## src/rtl/ifs_ctrl.sv

```systemverilog
// ifs_ctrl: CAN interframe-space sequencer. It steers the shared bit counter through the
// integration, intermission, suspend and idle phases, and it grants transmission start.
`timescale 1ns/1ps
`default_nettype none

module ifs_ctrl #(
  parameter int CNT_W      = 7,
  parameter int INTER_BITS = 3,
  parameter int SUSP_BITS  = 8,
  parameter int IDLE_BITS  = 11
) (
  input  logic             clock,
  input  logic             reset,
  input  logic             Prescale_EN,
  input  logic             sample_pt,
  input  logic             rx_bit,
  input  logic             frame_end,
  input  logic             susp_req,
  input  logic             tx_req,
  input  logic [CNT_W-1:0] counto,
  output logic             cnt_inc,
  output logic             cnt_rst_n,
  output logic             bus_idle,
  output logic             tx_start,
  output logic             sof_detect,
  output logic             overload_req,
  output logic [2:0]       ifs_state
);

  typedef enum logic [2:0] {
    S_INTEG = 3'd0,
    S_BUSY  = 3'd1,
    S_INTER = 3'd2,
    S_SUSP  = 3'd3,
    S_IDLE  = 3'd4
  } state_e;

  // Last bit index of each counted phase; the >= compares tolerate an overrunning counter
  localparam logic [CNT_W-1:0] IDLE_LAST  = CNT_W'(IDLE_BITS - 1);
  localparam logic [CNT_W-1:0] INTER_LAST = CNT_W'(INTER_BITS - 1);
  localparam logic [CNT_W-1:0] SUSP_LAST  = CNT_W'(SUSP_BITS - 1);

  state_e state_q, state_d;
  logic   susp_pend_q, susp_pend_d;
  logic   cnt_inc_q, cnt_inc_d;
  logic   cnt_rst_n_q, cnt_rst_n_d;
  logic   bus_idle_q, bus_idle_d;
  logic   tx_start_q, tx_start_d;
  logic   sof_q, sof_d;
  logic   ovl_q, ovl_d;

  always_comb begin
    state_d     = state_q;
    susp_pend_d = susp_pend_q;
    cnt_inc_d   = 1'b0;
    cnt_rst_n_d = 1'b1;
    tx_start_d  = 1'b0;
    sof_d       = 1'b0;
    ovl_d       = 1'b0;

    unique case (state_q)
      S_INTEG: begin
        if (sample_pt) begin
          if (!rx_bit) begin
            cnt_rst_n_d = 1'b0;
          end else begin
            cnt_inc_d = 1'b1;
            if (counto >= IDLE_LAST) state_d = S_IDLE;
          end
        end
      end

      S_BUSY: begin
        cnt_rst_n_d = 1'b0;
        if (frame_end) begin
          state_d     = S_INTER;
          susp_pend_d = susp_req;
        end
      end

      S_INTER: begin
        if (sample_pt) begin
          if (!rx_bit) begin
            state_d     = S_BUSY;
            cnt_rst_n_d = 1'b0;
            if (counto < INTER_LAST) begin
              ovl_d = 1'b1;
            end else begin
              sof_d      = 1'b1;
              tx_start_d = tx_req && !susp_pend_q;
            end
          end else if (counto >= INTER_LAST) begin
            if (susp_pend_q) begin
              state_d     = S_SUSP;
              cnt_rst_n_d = 1'b0;
            end else if (tx_req) begin
              state_d     = S_BUSY;
              tx_start_d  = 1'b1;
              cnt_rst_n_d = 1'b0;
            end else begin
              state_d   = S_IDLE;
              cnt_inc_d = 1'b1;
            end
          end else begin
            cnt_inc_d = 1'b1;
          end
        end
      end

      S_SUSP: begin
        // A frame started by another node pre-empts our deferred transmission
        if (sample_pt) begin
          if (!rx_bit) begin
            state_d     = S_BUSY;
            sof_d       = 1'b1;
            cnt_rst_n_d = 1'b0;
          end else if (counto >= SUSP_LAST) begin
            susp_pend_d = 1'b0;
            if (tx_req) begin
              state_d     = S_BUSY;
              tx_start_d  = 1'b1;
              cnt_rst_n_d = 1'b0;
            end else begin
              state_d   = S_IDLE;
              cnt_inc_d = 1'b1;
            end
          end else begin
            cnt_inc_d = 1'b1;
          end
        end
      end

      S_IDLE: begin
        if (sample_pt) begin
          if (!rx_bit) begin
            state_d     = S_BUSY;
            sof_d       = 1'b1;
            cnt_rst_n_d = 1'b0;
          end else if (tx_req) begin
            state_d     = S_BUSY;
            tx_start_d  = 1'b1;
            cnt_rst_n_d = 1'b0;
          end
        end
      end

      default: begin
        state_d     = S_INTEG;
        cnt_rst_n_d = 1'b0;
      end
    endcase

    bus_idle_d = (state_d == S_IDLE);
  end

  always_ff @(posedge clock or negedge reset) begin
    if (!reset) begin
      state_q     <= S_INTEG;
      susp_pend_q <= 1'b0;
      cnt_inc_q   <= 1'b0;
      cnt_rst_n_q <= 1'b0;
      bus_idle_q  <= 1'b0;
      tx_start_q  <= 1'b0;
      sof_q       <= 1'b0;
      ovl_q       <= 1'b0;
    end else if (Prescale_EN) begin
      state_q     <= state_d;
      susp_pend_q <= susp_pend_d;
      cnt_inc_q   <= cnt_inc_d;
      cnt_rst_n_q <= cnt_rst_n_d;
      bus_idle_q  <= bus_idle_d;
      tx_start_q  <= tx_start_d;
      sof_q       <= sof_d;
      ovl_q       <= ovl_d;
    end
  end

  assign cnt_inc      = cnt_inc_q;
  assign cnt_rst_n    = cnt_rst_n_q;
  assign bus_idle     = bus_idle_q;
  assign tx_start     = tx_start_q;
  assign sof_detect   = sof_q;
  assign overload_req = ovl_q;
  assign ifs_state    = state_q;

endmodule

`default_nettype wire

```

## config.mk

```make
export PLATFORM = ihp-sg13g2
export DESIGN_NAME = ifs_ctrl
export DESIGN_NICKNAME = d
export VERILOG_FILES = /design/src/rtl/ifs_ctrl.sv
export SDC_FILE = /design/constraint.sdc
export NUM_CORES = 1
export LEC_CHECK = 0
export BUFFER_PORTS_ARGS = -buffer_cell sg13g2_buf_2
export CAP_MARGIN = 20
export CORE_AREA = 20 20 83 86
export DETAILED_ROUTE_END_ITERATION = 8
export DIE_AREA = 0 0 103 106
export GPL_ROUTABILITY_DRIVEN = 0
export SETUP_SLACK_MARGIN = 0.5
export SYNTH_ARGS = -nofsm -noshare
export SYNTH_HDL_FRONTEND = slang
export SYNTH_SLANG_ARGS = --single-unit
```

## constraint.sdc

```tcl
create_clock -name clock -period 1.5 [get_ports clock]
set_clock_uncertainty 0.15 [all_clocks]
set_input_delay 0.225 -clock clock [delete_from_list [all_inputs] [get_ports clock]]
set_output_delay 0.225 -clock clock [all_outputs]
set_load 0.01 [all_outputs]
```

==> flow_metrics.tcl, run 1 <==
set metrics [dict create \
    metal3_length_microns 1550 \
    dr_wl_metal4_microns 198 \
    period_minus_slack_ns 1.15 \
    grt.overflow.total 0 \
    regToRegSetupSlack_ns 0.42 \
    taps 0 \
    grt_use_total_pct 4.22 \
    drv_slew 0 \
    whs_ns 0.0859 \
    dieArea_sq_um 10900 \
    h-tree-depth 1 \
    wl_metal2_microns 1560 \
    power.leakage_nw 131 \
    synth_fp_nets 119 \
    fmax_mhz 872 \
    fin_tns_setup_ns 0 \
    crit_path_end_kind "flip-flop" \
    ctsRootBufferMaster "buf_2" \
    drv_fanout 0 \
    status "complete, no violations" \
    via_count 901 \
    drt_first_pass_iters 4 \
    clkSinkCount 9 \
    ios 24 \
    final_nets 161 \
    fp-row-count 16 \
    io_buffer_count 23 \
    drt_iter0_drc 71 \
    yosys_register_bits 9 \
    first_global_vias 876 \
    cp_max_fo 4 \
    drive_above_1_share_pct 31.7 \
    fill_cells 254 \
    yosysSeqAreaShare_pct 34.2 \
    grt_max_degree 9 \
    min_path_type "primary input to asynchronous set/reset pin" \
    rsz0062_at_grt "yes" \
    power_density_nw_per_um2 475 \
    num_antenna_cells 0 \
    synth_area_leaders "dfrbpq_1, o21ai_1, nand2_1, a21oi_1, nor2_1" \
    grt_pass1_wl_microns 5140 \
    crit_path_start_kind "primary input" \
    cts_buffer_depth 2 \
    clk_transition_reported_paths_ns 0.06 \
    hold_buffers 0 \
    worstSetupPathType "primary input to flip-flop" \
    drc 0 \
    synth_cells 104 \
    synth_top_cell_by_area "dfrbpq_1" \
    areaGrowthSynthToFinish_pct 36.9 \
    chipHeight_microns 106 \
    fin_crit_sh_pct 76.4 \
    grt_antenna_before_repair 0 \
    setup_viol 0 \
    crit_arrival_ns 1.05 \
    initial_core_util_pct 34.1 \
    wirelength_microns 3300 \
    die_x_microns 103 \
    drtAntennaViolNets 0 \
    numCtsBuffers 3 \
    wl_per_cell_microns 22.8 \
    ys_types 22 \
    hold_viol 0 \
    crit_chain "buf_2, or4_1, o21ai_1, a22oi_1, a221oi_1, a21o_1" \
    cp_data_required_time_ns 1.40 \
    clkLatencyLatePin_ns 0.16 \
    irDropWorstVdd_mv 3.09 \
    cts_tree "built" \
    dp_hpwl_microns 2550 \
    synth_top_area_share_pct 34.2 \
    slew_headroom_pct 91.2 \
    core-area_sq_um 3770 \
    synth.avg_cell_area_sq_um 12.4 \
    ys_warn_count 1 \
    critPathSlowestCell "or4_1" \
    maxCapViolations 0 \
    slowest_delay_ns 0.23 \
    worst_slew_pin_slew_ns 0.221 \
    drt-vias-per-instance 6.21 \
    syn_area_sq_um 1290 \
]
through the flow:
step,setup WS (ns),util [%],cells,instance area (sq um),power [W]
detailed placement,0.205,40.0,128,1510,0.000676
global route,0.319,46.7,145,1760,0.000886
floorplan,0.352,-,104,1320,0.000597
global placement,0.225,40.0,128,1510,0.000674
finish,0.353,46.7,145,1760,0.000837
CTS,0.397,43.4,139,1640,0.000799
routing by layer:
metal   track usage [%]  up-vias  share of wire [%]
Metal2             10.8      413                 47
Metal5                0        -                  0
Metal1                -      449                  -
Metal3             6.68       39                 47
Metal4                0        0                6.0
cells in the mapped netlist:
master / number
a21o_1: 2
nor4_1: 3
dfrbpq_1: 9
a221oi_1: 1
nand4_1: 3
buf_2: 3
nor3_1: 7
nand2b_1: 3
nand3_1: 5
or4_1: 2
o21ai_1: 13
nor2_1: 9
nor2b_1: 4
or2_1: 3
a21oi_1: 8
and2_1: 1
buf_1: 1
inv_1: 9
nand2_1: 13
a22oi_1: 3
buf_8: 1
nand2b_2: 1
report_power, final:
group,switching (W),internal (W)
logic,0.000164,0.000152
clock network,0.0000519,0.0000417
registers,0.0000349,0.000393
registers in the layout, summed over array words and instances, names as in the netlist:
name          flops
sof_detect        1
overload_req      1
ifs_state         3
tx_start          1
cnt_inc           1
cnt_rst_n         1
susp_pend_q       1
kinds of logic after synthesis:
group	Yosys count	share of synthesized area, %
AND/OR/NAND/NOR	54	37.0
buffers and inverters	14	8.31
flip-flops	9	34.2
AO/OA/AOI/OAI	27	20.4
what timing repair did:
item | CTS | global route
setup buffers | 7 | 6
resized for setup | 8 | 9
setup endpoints to repair | 11 | 10
pin swaps | 3 | 7
final timing paths:
check / start / end / cells past startpoint
setup / recovery: counto[2] / cnt_inc / 6
hold reg to reg: sof_detect / sof_detect / 2
hold / removal: reset / cnt_rst_n / 1
max in group asynchronous: reset / tx_start / 2
min in group clock: susp_req / susp_pend_q / 3
setup reg to reg: ifs_state[2] / cnt_inc / 5
worst max-delay path: cells and delay by family:
family | cells | cell delay, ns
buf+inv | 1 | 0.06
simple gates | 1 | 0.23
compound gates | 4 | 0.53
cell usage in the layout, fill, tap and decap left out, drive strengths merged:
master,count
nand3,5
a21oi,8
a22oi,3
nor2,9
nor2b,4
nand2b,4
a221oi,1
dfrbpq,9
inv,10
or2,3
nor4,3
and2,1
buf,45
a21o,2
o21ai,13
or4,2
nand4,3
nand2,13
nor3,7
area by class of cell:
class / instances / area (sq um) / share of cell area (%)
clock buffers: 3 / 27.2 / 1.54
clock inverters: 1 / 5.44 / 0.309
inverters: 9 / 49.0 / 2.78
multi-input cells: 81 / 802 / 45.5
flip-flops and latches: 9 / 446 / 25.3
repair buffers: 42 / 434 / 24.6
Note: power is estimated with default switching activity, not from simulation.
==> run 2: changes to the inputs <==
==> constraint.sdc (replaced) <==
create_clock -name clock -period 1.02 [get_ports clock]
set_clock_uncertainty 0.15 [all_clocks]
set_input_delay 0.153 -clock clock [delete_from_list [all_inputs] [get_ports clock]]
set_output_delay 0.153 -clock clock [all_outputs]
set_load 0.01 [all_outputs]
==> flow_metrics.tcl, run 2 (synthesis gave the netlist of run 1 again) <==
set metrics [dict create \
    grt_pass1_wl_microns 5580 \
    cp_data_required_time_ns 0.90 \
    crit_chain "buf_2, buf_2, or2_1, o21ai_1, nand2b_1, o21ai_1, o21ai_1" \
    taps 0 \
    fmax_mhz 879 \
    drc 0 \
    clkLatencyLatePin_ns 0.16 \
    fin_total_pwr_w 0.00136 \
    numCtsBuffers 3 \
    post_dp_cell_area_sq_um 1700 \
    dp_hpwl_microns 2790 \
    setup_ws_ns -0.118 \
    core-area_sq_um 3770 \
    cts_buffer_depth 2 \
    drtAntennaViolNets 0 \
    fin_area_sq_um 1970 \
    cp-endpoint "susp_pend_q" \
    drv_fanout 0 \
    crit_path_start_kind "flip-flop" \
    crit_path_frequent_cell "o21ai_1" \
    grt.overflow.total 0 \
    layout.cells.non_filler 170 \
    fin_crit_sh_pct 112 \
    startpoint "ifs_state[1]" \
    drv_slew 0 \
    ios 24 \
    drt-vias-per-instance 5.72 \
    fill_cells 234 \
    via_count 973 \
    period_minus_slack_ns 1.14 \
    clkSinkCount 9 \
    fp-row-count 16 \
    power_frac_clock_pct 10.0 \
    power_frac_seq_pct 46.1 \
    p_sw_w 0.000399 \
    drt_iter0_drc 82 \
    mostFrequentLayoutCell "buf_1" \
    crit_arrival_ns 1.02 \
    r2r-end "susp_pend_q" \
    first_global_vias 946 \
    slowest_delay_ns 0.23 \
    h-tree-depth 1 \
    io_buffer_count 23 \
    final_nets 186 \
    slew_headroom_pct 92.1 \
    final_cell_mix "buf_1, buf_2, o21ai_1" \
    crit_path_end_kind "flip-flop" \
    initial_core_util_pct 34.1 \
    largest_reg_flops 3 \
    status "complete, but fails checks" \
    drt_first_pass_iters 4 \
    power_density_nw_per_um2 687 \
    die_x_microns 103 \
    intPower_w 0.000957 \
    dp_cells 151 \
    comb_power_share_pct 43.9 \
    critPathSlowestCell "dfrbpq_2" \
    cts_tree "built" \
    irDropWorstVdd_mv 4.00 \
    reg2reg_depth 7 \
    regToRegSetupSlack_ns -0.12 \
    r2r-start "ifs_state[1]" \
    num_antenna_cells 0 \
    rsz0062_at_grt "yes" \
    grt_max_degree 9 \
    ctsRootBufferMaster "buf_2" \
    worst_slew_pin_slew_ns 0.198 \
    chipHeight_microns 106 \
    hold_viol 0 \
    violations "negative setup slack" \
    grt_use_total_pct 4.62 \
    multi_input_area_sq_um 797 \
    min_path_type "primary input to flip-flop" \
    setup_viol 8 \
    grt_antenna_before_repair 0 \
    power.leakage_nw 123 \
    sw_frac_of_total_pct 29.4 \
    maxCapViolations 0 \
    areaGrowthSynthToFinish_pct 53.2 \
    wirelength_microns 3630 \
    regArea_sq_um 446 \
    wl_per_cell_microns 21.3 \
    hold_buffers 0 \
    clk_transition_reported_paths_ns 0.05 \
    cp_max_fo 7 \
    worstSetupPathType "flip-flop to flip-flop" \
    drive_above_1_share_pct 29.4 \
    dieArea_sq_um 10900 \
]
## run 2: cell types whose count changed in the layout (fill, tap and decap cells not counted), moves of 2 or more
cell | before | now
nor3_2 | 3 | 0
nor3_1 | 4 | 7
buf_8 | 2 | 7
buf_2 | 27 | 30
buf_1 | 13 | 33
buf_4 | 2 | 0
## run 2: critical path: cells and delay by family, from the launching register on
family	cells	cell delay (ns)
simple gates	2	0.22
buf+inv	2	0.18
compound gates	3	0.22
flops	1	0.23
## run 2: worst min-delay path by stage
stage | startpoint | to | slack (ns) | depth (start not counted)
after floorplan | Prescale_EN | overload_req | 0.08 | 1
after global placement | sof_detect | sof_detect | 0.13 | 2
after detailed placement | overload_req | overload_req | 0.13 | 2
after CTS | susp_req | susp_pend_q | 0.01 | 3
after global routing | susp_req | susp_pend_q | 0.01 | 3
final | susp_req | susp_pend_q | 0.02 | 3
## run 2: timing repair
| item | in CTS | in global routing |
|---|---|---|
| pin swaps | 4 | 6 |
| setup buffers | 9 | 6 |
| resized for setup | 7 | 7 |
| endpoints found under the setup margin | 21 | 21 |
| hold endpoints to repair | 0 | 0 |
## run 2: routing by layer
layer	vias to the layer above	track usage [%]	share of wire, %	routed length [microns]
Metal1	500	-	-	-
Metal2	442	12.5	52	1870
Metal3	31	6.85	44	1580
Metal4	0	0	4.8	173
Metal5	-	0	0	0
## run 2: through the flow
stage | setup slack (ns) | hold slack, ns | TNS, ns | utilization (%)
after global routing | -0.159 | 0.0119 | -1.03 | 52.3
after global placement | -0.184 | 0.128 | -1.06 | 45.0
after detailed placement | -0.236 | 0.132 | -1.21 | 45.0
after floorplan | -0.0558 | 0.0840 | -0.0588 | -
after CTS | -0.0561 | 0.0126 | -0.223 | 49.2
final | -0.118 | 0.0178 | -0.507 | 52.3
## run 2: layout make-up
class	instances	share of cell area [%]
flip-flops and latches	9	22.6
repair buffers	67	32.9
inverters	9	2.48
clock inverters	1	0.276
clock buffers	3	1.38
multi-input cells	81	40.3
## run 2: power groups by stage
stage | sequential (W) | combinational (W) | clock (W)
3_5_place_dp | 0.000630 | 0.000447 | 0
4_1_cts | 0.000624 | 0.000520 | 0.000142
5_1_grt | 0.000629 | 0.000650 | 0.000154
3_3_place_gp | 0.000631 | 0.000440 | 0
6_report | 0.000624 | 0.000596 | 0.000136
2_1_floorplan | 0.000633 | 0.000273 | 0
==> run 3: changes to the inputs <==
--- a/config.mk
+++ b/config.mk
@@ -7,9 +7,9 @@
 export LEC_CHECK = 0
 export BUFFER_PORTS_ARGS = -buffer_cell sg13g2_buf_2
 export CAP_MARGIN = 20
-export CORE_AREA = 20 20 83 86
+export CORE_MARGIN = 20
+export CORE_UTILIZATION = 23
 export DETAILED_ROUTE_END_ITERATION = 8
-export DIE_AREA = 0 0 103 106
 export GPL_ROUTABILITY_DRIVEN = 0
 export SETUP_SLACK_MARGIN = 0.5
 export SYNTH_ARGS = -nofsm -noshare
==> constraint.sdc (replaced) <==
create_clock -name clock -period 1.02 [get_ports clock]
set_clock_uncertainty 0.15 [all_clocks]
set_input_delay 0.051 -clock clock [delete_from_list [all_inputs] [get_ports clock]]
set_output_delay 0.051 -clock clock [all_outputs]
set_load 0.01 [all_outputs]
==> flow_metrics.tcl, run 3 (synthesis gave the netlist of run 1 again) <==
set metrics [dict create \
    whs_ns -0.0932 \
    rsz0062_at_grt "yes" \
    drt_first_pass_iters 4 \
    grtUsagemetal4_pct 0 \
    crit_path_start_kind "flip-flop" \
    irDropWorstVdd_mv 2.89 \
    drc 0 \
    largest_reg_flops 3 \
    grt.busiest_layer "Metal2" \
    min_to "susp_pend_q" \
    violations "negative hold slack, negative setup slack" \
    power_density_nw_per_um2 733 \
    num_antenna_cells 0 \
    h-tree-depth 1 \
    min_path_type "primary input to flip-flop" \
    crit_arrival_ns 0.97 \
    status "complete, but fails checks" \
    clk_transition_reported_paths_ns 0.04 \
    hold_depth 3 \
    final_cell_mix "buf_1, buf_2, o21ai_1" \
    mostFrequentLayoutCell "buf_1" \
    wl_per_cell_microns 22.7 \
    r2r-start "ifs_state[2]" \
    maxCapViolations 0 \
    first_global_vias 937 \
    regToRegSetupSlack_ns -0.06 \
    layout.cells.non_filler 162 \
    dp_cells 148 \
    chipHeight_microns 115 \
    worst_slew_pin_slew_ns 0.185 \
    slew_headroom_pct 92.6 \
    slowest_delay_ns 0.19 \
    via_count 929 \
    numCtsBuffers 3 \
    cp_max_fo 6 \
    fp-row-count 19 \
    final_nets 178 \
    r2r-end "ifs_state[2]" \
    fin_crit_sh_pct 106 \
    ios 24 \
    critPathSlowestCell "dfrbpq_2" \
    dp_hpwl_microns 2870 \
    core-area_sq_um 5340 \
    cp_data_required_time_ns 0.91 \
    dieArea_sq_um 13200 \
    drtAntennaViolNets 0 \
    fin_total_pwr_w 0.00141 \
    initial_core_util_pct 24.1 \
    wirelength_microns 3670 \
    drt-vias-per-instance 5.73 \
    clkSinkCount 9 \
    cts_tree "built" \
    grt_antenna_before_repair 0 \
    setup_ws_ns -0.0634 \
    drv_slew 0 \
    areaGrowthSynthToFinish_pct 49.9 \
    ctsRootBufferMaster "buf_4" \
    fin_util_pct 36.1 \
    drive_above_1_share_pct 30.2 \
    hold_start "susp_req" \
    drt_iter0_drc 120 \
    worstSetupPathType "flip-flop to flip-flop" \
    drv_fanout 0 \
    grt.overflow.total 0 \
    use_metal2_pct 8.54 \
    crit_chain "nand2b_2, buf_1, nor4_2, o21ai_1, a22oi_1" \
    taps 0 \
    grt_use_total_pct 3.82 \
    cts_buffer_depth 2 \
    grt_max_degree 9 \
    path_delay_family "simple AND/OR/NAND/NOR gates" \
    grt_pass1_wl_microns 5460 \
    hold_viol 6 \
    die_x_microns 115 \
    clkLatencyLatePin_ns 0.17 \
    grt_util_metal3_pct 6.91 \
    io_buffer_count 23 \
    reg2reg_depth 5 \
    fmax_mhz 923 \
    power.leakage_nw 222 \
    crit_buf_inv 1 \
    period_minus_slack_ns 1.08 \
    setup_viol 9 \
    crit_path_end_kind "flip-flop" \
]
## run 3: repair_timing
| action | CTS | global route |
|---|---|---|
| setup buffers | 7 | 3 |
| cloned | 0 | 0 |
| resized for setup | 10 | 7 |
| hold endpoints to repair | 6 | 5 |
| pin swaps | 8 | 4 |
| endpoints found under the setup margin | 18 | 18 |
## run 3: power breakdown
part	total [W]	switching [W]	internal, W
Combinational	0.000598	0.000286	0.000312
Clock	0.000188	0.0000776	0.000111
Sequential	0.000629	0.0000490	0.000579
Total	0.00141	0.000413	0.00100
## run 3: tightest hold or removal path: stages
cell     delay, ns
buf_2         0.06
nand2_1       0.03
o21ai_1       0.05
## run 3: layer usage
metal | part of all wire, % | up-vias | wire (microns)
Metal3 | 49 | 26 | 1820
Metal5 | 0 | - | 0
Metal4 | 2.7 | 0 | 100
Metal2 | 48 | 417 | 1750
Metal1 | - | 486 | -
## run 3: through the flow
step                      setup TNS [ns]  setup slack, ns  instance area [sq um]
after floorplan                  -0.0137          -0.0137                   1330
final                             -0.326          -0.0634                   1930
after detailed placement          -0.490          -0.0797                   1680
after CTS                         -0.192          -0.0447                   1860
after global routing              -0.789           -0.107                   1930
after global placement            -0.251          -0.0504                   1680
## run 3: cell type report
| class | count | area, sq um |
|---|---|---|
| Multi-Input combinational cell | 81 | 818 |
| Inverter | 9 | 49.0 |
| Clock inverter | 1 | 5.44 |
| Sequential cell | 9 | 446 |
| Fill cell | 359 | 3410 |
| Timing Repair Buffer | 59 | 568 |
| Clock buffer | 3 | 43.5 |
## run 3: how the worst max path moves through the flow
stage,from,endpoint,slack [ns],cells after the start
finish,ifs_state[2],ifs_state[2],-0.06,5
global route,ifs_state[1],cnt_rst_n,-0.11,6
CTS,ifs_state[2],cnt_inc,-0.04,5
detailed placement,counto[1],ifs_state[1],-0.08,7
global placement,counto[1],ifs_state[1],-0.05,7
floorplan,ifs_state[2],cnt_inc,-0.01,5
